**config.mk**
```make
export PLATFORM = ihp-sg13g2
export DESIGN_NAME = instr_fetch
export DESIGN_NICKNAME = d
export VERILOG_FILES = /design/src/rtl/instr_fetch_pkg.sv /design/src/rtl/instr_fetch.sv
export SDC_FILE = /design/constraint.sdc
export NUM_CORES = 1
export LEC_CHECK = 0
export ABC_AREA = 1
export BUFFER_PORTS_ARGS = -buffer_cell sg13g2_buf_2
export CAP_MARGIN = 40
export CORE_ASPECT_RATIO = 1.4
export CORE_MARGIN = 30
export CORE_UTILIZATION = 50
export CTS_CLUSTER_DIAMETER = 100
export CTS_CLUSTER_SIZE = 8
export DETAILED_ROUTE_END_ITERATION = 10
export PLACE_DENSITY_LB_ADDON = 0.1
export SYNTH_ARGS = -nofsm -noshare
export SYNTH_HDL_FRONTEND = slang
export SYNTH_SLANG_ARGS = --single-unit
```
**constraint.sdc**
```tcl
create_clock -name clk -period 3.2 [get_ports clk]
set_input_delay 0.16 -clock clk [delete_from_list [all_inputs] [get_ports clk]]
set_output_delay 0.16 -clock clk [all_outputs]
set_load 0.05 [all_outputs]
```
**src/rtl/instr_fetch_pkg.sv**
```systemverilog
`default_nettype none
// instr_fetch_pkg: shared types and constants for the instruction fetch unit.
package instr_fetch_pkg;

  typedef enum logic [1:0] {
    ST_IDLE  = 2'd0,
    ST_FETCH = 2'd1,
    ST_HOLD  = 2'd2,
    ST_HALT  = 2'd3
  } fetch_state_t;

  // addi x0,x0,0
  localparam logic [31:0] NOP_INSTR_WORD = 32'h0000_0013;

  localparam logic [1:0] HALT_NONE     = 2'd0;
  localparam logic [1:0] HALT_ILL      = 2'd1;
  localparam logic [1:0] HALT_MISALIGN = 2'd2;

  localparam logic [31:0] PC_STEP = 32'd4;

endpackage : instr_fetch_pkg
`default_nettype wire

```
**src/rtl/instr_fetch.sv**
```systemverilog
`default_nettype none
// instr_fetch: PC owner, req/ack instruction memory reader and valid/ready
// presenter of the held instruction; halts on illegal or misaligned redirects.
module instr_fetch
  import instr_fetch_pkg::*;
#(
  parameter logic [31:0] RESET_PC  = 32'h0000_0000,
  parameter logic [31:0] NOP_INSTR = NOP_INSTR_WORD
) (
  input  logic        clk,
  input  logic        rst,
  output logic        imem_req,
  output logic [31:0] imem_addr,
  input  logic        imem_ack,
  input  logic [31:0] imem_rdata,
  output logic [31:0] instr,
  output logic        instr_valid,
  input  logic        instr_ready,
  output logic [31:0] pc,
  input  logic        branch_taken,
  input  logic [31:0] branch_target,
  input  logic        ill_instr,
  output logic        halted,
  output logic [1:0]  halt_cause,
  output logic [31:0] instret
);

  fetch_state_t state;

  logic        misaligned;
  logic [31:0] next_pc;

  assign misaligned = branch_taken && (branch_target[1:0] != 2'b00);
  assign next_pc    = branch_taken ? branch_target : pc + PC_STEP;

  always_ff @(posedge clk or posedge rst) begin
    if (rst) begin
      state       <= ST_IDLE;
      pc          <= RESET_PC;
      imem_req    <= 1'b0;
      imem_addr   <= RESET_PC;
      instr       <= NOP_INSTR;
      instr_valid <= 1'b0;
      halted      <= 1'b0;
      halt_cause  <= HALT_NONE;
      instret     <= 32'd0;
    end else begin
      case (state)
        ST_IDLE: begin
          state     <= ST_FETCH;
          imem_req  <= 1'b1;
          imem_addr <= pc;
        end

        ST_FETCH: begin
          if (imem_ack) begin
            instr       <= imem_rdata;
            instr_valid <= 1'b1;
            imem_req    <= 1'b0;
            state       <= ST_HOLD;
          end
        end

        ST_HOLD: begin
          if (instr_ready) begin
            instr_valid <= 1'b0;
            instr       <= NOP_INSTR;
            if (ill_instr) begin
              state      <= ST_HALT;
              halted     <= 1'b1;
              halt_cause <= HALT_ILL;
            end else if (misaligned) begin
              // pc records the faulting target; imem_addr keeps its aligned value
              state      <= ST_HALT;
              halted     <= 1'b1;
              halt_cause <= HALT_MISALIGN;
              pc         <= branch_target;
              instret    <= instret + 32'd1;
            end else begin
              state     <= ST_FETCH;
              pc        <= next_pc;
              imem_addr <= next_pc;
              imem_req  <= 1'b1;
              instret   <= instret + 32'd1;
            end
          end
        end

        ST_HALT: begin
          state <= ST_HALT;
        end

        default: begin
          state <= ST_IDLE;
        end
      endcase
    end
  end

endmodule : instr_fetch
`default_nettype wire

```
==> results.toml, run 1 <==
[timing]
setup_viol = 0
worst_hold_slack_ns = 0.0351
tightest_slew_ns = 0.286
fin_crit_ns = 2.93
grt_setup_unrepaired = "no"
drv_fanout = 1
relSlewSlack_pct = 88.6
slew_violations = 0
final_hold_viol_count = 0
finClkSkew_ns = 0.00572
layout_worst_path_cycle_share_pct = 91.5
max_freq_mhz = 342
tns_ns = 0

[synth]
syn_area_mm2 = 0.0117
synth.distinct_cells = 26
ys_seq_area_share_pct = 56.7
yosys_register_bits = 135
avgSynthCellArea_um2 = 16.0
syn_inst = 728
synth_nets = 798
yosys_warnings = 1

[cts]
clk_latency_ns = 0.36
cts.sinks = 135
cts_root_buffer = "buf_8"
cts_tree = "done"
h-tree-depth = 5
clkTransAtPathRegs_ns = 0.03
ctsResizeCount = 0
cts_buffers = 49
clockBufferDepth = 3

[setup_path]
crit_required_ns = 3.43
start_kind = "register"
path_max_fanout = 7
critPathCaptureType = "register"
critPathKind = "register to register"
arrival_ns = 3.16

[cells_and_area]
fin_util_pct = 69.4
layout.nets = 1119
stdcell_area_mm2 = 0.0159
num_antenna_cells = 0
drive_above_1_share_pct = 25.0
area_growth_pct = 35.8

[route]
num_vias = 5966
drtIter0Drc = 266
wirelength_mm = 30.1
via_per_inst = 5.66
final_antenna_net_count = 0
routedWlPerCell_um = 28.6
drt-pass1-iter-count = 4
route.metal3.wl_mm = 13.5
post-route-drc-count = 0
wirelength_metal2_mm = 16.2
metal4WireLength_um = 379

[global_routing]
grt_pass1_vias = 6247
grt_max_degree = 17
gr-total-overflow = 0
antenna_found_initial = 0
grt_use_total_pct = 8.73
grt_pass1_wl_mm = 44.8

[floorplanning]
fp.dieArea_mm2 = 0.0455
die_w_um = 189
io_pins = 203
initial_core_util_pct = 51.1
die-height_um = 241
taps = 0
rows = 47
core_mm2 = 0.0229

[place]
port_buffers = 202
placed_area_mm2 = 0.0137
gp_congestion = 0.568
dp_hpwl_mm = 23.4

[power_and_ir_drop]
p_int_w = 0.00507
swShare_pct = 30.8
power_density_mw_per_mm2 = 462
power_leakage_nw = 559
irDropWorstVdd_v = 0.00455
seq_power_share_pct = 44.7
pwr-share-comb_pct = 26.6
power.switching_w = 0.00226
pwr-share-clk_pct = 28.7

[worst_hold_path]
hold_path_class = "primary input to register"

[run_status]
outcome = "finished with violations"
violations = "fanout limit"

[job]
cap_violations = 0
## final cells by class
cell class / instances / area (um2)
Sequential cell: 135 / 6610
Timing Repair Buffer: 306 / 2900
Inverter: 115 / 628
Fill cell: 1090 / 7000
Multi-Input combinational cell: 442 / 4170
Clock buffer: 49 / 1500
Clock inverter: 7 / 38.1
## repair_timing
| item | CTS | global route |
|---|---|---|
| hold buffers | 33 | 0 |
| setup endpoints to repair | 0 | 9 |
| hold endpoints to repair | 33 | 0 |
| setup buffers | 0 | 1 |
## sequential cells by signal (all words and copies together), names as in the netlist
register,cells
halt_cause,2
halted,1
imem_addr,32
imem_req,1
instr,32
instr_valid,1
instret,32
pc,32
state,2
## logic make-up after synthesis
logic type | after synthesis | synth area share (%)
compound gates | 206 | 17.0
xor+xnor | 40 | 4.98
buf+inv | 151 | 7.63
flops | 135 | 56.7
mux | 1 | 0.155
simple gates | 195 | 13.6
## worst max-delay path, cell delays in order, from the launching register on
cell,delay (ns)
dfrbpq_1,0.23
nand2_2,0.10
nor3_2,0.17
nand4_1,0.26
nor3_2,0.22
nand4_1,0.25
nor3_2,0.16
nand4_1,0.27
nor3_2,0.18
nand4_1,0.30
nor3_2,0.17
buf_8,0.12
nand2_2,0.05
xnor2_1,0.11
o21ai_1,0.12
a21oi_1,0.09
## cells in the mapped netlist (all sizes together)
cell type	instances	area, um2
a21o	20	254
a21oi	62	568
a22oi	20	217
and2	6	54.4
and3	1	12.7
buf	36	263
dfrbpq	135	6610
inv	115	628
mux2	1	18.1
nand2	108	798
nand2b	3	27.2
nand3	10	90.7
nand3b	1	12.7
nand4	7	76.2
nor2	33	240
nor2b	13	118
nor3	12	145
o21ai	104	943
or2	1	9.07
xnor2	31	450
xor2	9	131
## cells in the final DEF (no fill, tap or decap), types with 33 or more instances in the layout
cell type      netlist  layout
buf_2                1     202
dfrbpq_1           135     135
inv_1              114     121
nand2_1            104     104
o21ai_1            104     104
buf_1               35      70
a21oi_1             61      61
buf_8                0      34
nor2_1              33      33
dlygate4sd3_1        0      33
## metal layers
layer   global-route usage (%)  share of wire, %
Metal4                  0.0778               1.3
Metal2                    21.7                54
Metal3                    14.0                45
Metal5                       0                 0
## stage by stage
stage          std cells  total power (W)  worst slack (ns)
2_1_floorplan        728          0.00456             0.526
6_report            1054          0.00732             0.273
5_1_grt             1054          0.00760            0.0456
3_3_place_gp         964          0.00520             0.349
4_1_cts             1053          0.00737             0.215
3_5_place_dp         964          0.00523             0.219
## power by group through the flow
| stage | clock (W) | combinational [W] | sequential [W] |
|---|---|---|---|
| after CTS | 0.00212 | 0.00197 | 0.00328 |
| after detailed placement | 0 | 0.00194 | 0.00329 |
| final | 0.00210 | 0.00195 | 0.00327 |
| after floorplan | 0 | 0.000447 | 0.00411 |
| after global routing | 0.00221 | 0.00207 | 0.00332 |
| after global placement | 0 | 0.00192 | 0.00327 |
## worst paths after layout
| kind | start | endpoint | slack (ns) | depth (start not counted) |
|---|---|---|---|---|
| min in group asynchronous | rst | imem_addr[19] | 0.17 | 2 |
| worst max register to register | pc[2] | imem_addr[30] | 0.27 | 15 |
| worst min register to register | instr[0] | instr[0] | 0.29 | 2 |
| worst min-delay path | instr_ready | state[0] | 0.04 | 3 |
| worst max-delay path | pc[2] | imem_addr[30] | 0.27 | 15 |
| max in group asynchronous | rst | instr[28] | 2.17 | 6 |
(Power assumes the default switching activity.)
==> run 2: changes to the inputs <==
--- a/config.mk
+++ b/config.mk
@@ -8,13 +8,15 @@
 export ABC_AREA = 1
 export BUFFER_PORTS_ARGS = -buffer_cell sg13g2_buf_2
 export CAP_MARGIN = 40
+export CELL_PAD_IN_SITES_DETAIL_PLACEMENT = 0
+export CELL_PAD_IN_SITES_GLOBAL_PLACEMENT = 1
 export CORE_ASPECT_RATIO = 1.4
 export CORE_MARGIN = 30
-export CORE_UTILIZATION = 50
+export CORE_UTILIZATION = 41
 export CTS_CLUSTER_DIAMETER = 100
 export CTS_CLUSTER_SIZE = 8
 export DETAILED_ROUTE_END_ITERATION = 10
-export PLACE_DENSITY_LB_ADDON = 0.1
+export PLACE_DENSITY = 0.88
 export SYNTH_ARGS = -nofsm -noshare
 export SYNTH_HDL_FRONTEND = slang
 export SYNTH_SLANG_ARGS = --single-unit
==> run 2 against run 1 <==
Net effect:
- the run still ends with fanout limit unresolved
- critical endpoint is now imem_addr[27]
- clock power hardly changed
- final area is 0.17% higher
- final cell count is 0.19% higher
- critical path depth is 2 higher
- largest power group unchanged
- highest routed layer unchanged
- clock skew hardly changed
- utilization is 13 points lower
- sequential share of layout area is 0.071 points lower
- non-clock buffer count is 2 higher
- flip-flop and latch count stayed put
- setup slack better by 0.073 ns
- register-to-register slack better by 0.07 ns
- sequential power hardly changed
==> results.toml, run 2 (synthesis gave the netlist of run 1 again) <==
[cells_and_area]
num_antenna_cells = 0
layout_commonest_cell = "buf_2"
fin_util_pct = 56.9
mostFrequentLayoutCells = "buf_2, dfrbpq_1, inv_1, nand2_1, o21ai_1"
layout.nets = 1121
stdcell_count = 1056
drive_above_1_share_pct = 25.1
area_growth_pct = 36.1

[timing]
tns_ns = 0
final_hold_viol_count = 0
slew_violations = 0
layout_worst_path_cycle_share_pct = 89.2
drv_fanout = 1
tightest_slew_ns = 0.286
grt_setup_unrepaired = "no"
finClkSkew_ns = 0.00612
worst_hold_slack_ns = 0.0265
max_freq_mhz = 350
fin_crit_ns = 2.85
relSlewSlack_pct = 88.6
setup_viol = 0
fin_ws_ns = 0.346

[cts]
cts_buffers = 49
clockBufferDepth = 3
ctsResizeCount = 0
cts_tree = "done"
cts.sinks = 135
h-tree-depth = 5
clkTransAtPathRegs_ns = 0.02
clk_latency_ns = 0.36
cts_root_buffer = "buf_8"

[place]
dp_hpwl_mm = 23.9
place_inst = 962
port_buffers = 202
pre_cts_ws_ns = 0.166
gp_congestion = 0.563

[global_routing]
grt_pass1_wl_mm = 45.2
gr-total-overflow = 0
grt_use_total_pct = 7.62
antenna_found_initial = 0
grt_max_degree = 17
grt_pass1_vias = 6246

[worst_hold_path]
hold_start = "instr_ready"
hold_path_class = "primary input to register"

[floorplanning]
io_pins = 203
die_w_um = 203
die-height_um = 260
core_mm2 = 0.0279
rows = 52
taps = 0
fp.dieArea_mm2 = 0.0526
initial_core_util_pct = 41.8

[setup_path]
start_kind = "register"
critPathBufInv = 3
cpMaxStageDelayCell = "nand4_1"
crit_path_start = "pc[3]"
arrival_ns = 3.09
cpMostUsedCell = "nor3_2"
cp_top_family = "simple AND/OR/NAND/NOR gates"
r2r-start = "pc[3]"
cpPeakStageDelay_ns = 0.29
critPathKind = "register to register"
crit_required_ns = 3.44
critPathCaptureType = "register"
crit_path_cell_trace = "nand2_2 > nor3_2 > nand4_1 > nor3_2 > nand4_1 > nor3_2 > nand4_1 > nor3_2 > nand4_1 > buf_2 > nor3_2 > buf_8 > buf_1 > xnor2_1 > o21ai_1 > nand2_1 > a21oi_1"
path_max_fanout = 7

[route]
drtIter0Drc = 300
num_vias = 5920
routedWlPerCell_um = 28.8
final_antenna_net_count = 0
via_per_inst = 5.61
drt-pass1-iter-count = 4
wirelength_mm = 30.4
post-route-drc-count = 0

[job]
cap_violations = 0

[run_status]
outcome = "finished with violations"
violations = "fanout limit"

[power_and_ir_drop]
power_density_mw_per_mm2 = 462
irDropWorstVdd_v = 0.00402
power_leakage_nw = 866
-- run 2: final timing paths --
path / end / slack [ns] / cells past startpoint
min in group asynchronous: instret[27] / 0.17 / 2
max in group asynchronous: pc[21] / 2.08 / 6
hold / removal: state[0] / 0.03 / 3
setup reg to reg: imem_addr[27] / 0.35 / 17
hold reg to reg: instret[31] / 0.27 / 1
setup / recovery: imem_addr[27] / 0.35 / 17
-- run 2: report_power, final --
part	total (W)	internal, W	switching [W]
Clock	0.00211	0.00149	0.000626
Sequential	0.00327	0.00302	0.000248
Combinational	0.00196	0.000564	0.00140
-- run 2: stage by stage --
step                instance area (um2)  total power (W)
finish                            15900          0.00734
global route                      15900          0.00762
CTS                               15800          0.00739
detailed placement                13700          0.00524
global placement                  13700          0.00521
floorplan                         11700          0.00456
-- run 2: routing by layer --
layer   global-route usage [%]  vias to the layer above  wire length [um]  share of wire (%)
Metal1                       -                     3112                 -                  -
Metal5                       0                        -                 0                  0
Metal4                   0.362                        0              1010                3.3
Metal2                    18.7                     2712             15700                 52
Metal3                    12.2                       96             13700                 45
-- run 2: what timing repair did --
action / CTS / global route
setup buffers: 0 / 4
hold buffers: 34 / 0
hold endpoints to repair: 35 / 0
endpoints found under the setup margin: 0 / 12
-- run 2: cell type report --
cell class / count / area, um2
Fill cell: 1519 / 12000
Sequential cell: 135 / 6610
Multi-Input combinational cell: 442 / 4170
Timing Repair Buffer: 308 / 2930
Clock buffer: 49 / 1500
Inverter: 115 / 628
Clock inverter: 7 / 38.1
-- run 2: tightest hold or removal path, cell delays in order --
cell and delay (ns):
buf_2 0.07, nor2_1 0.05, nor2_1 0.05
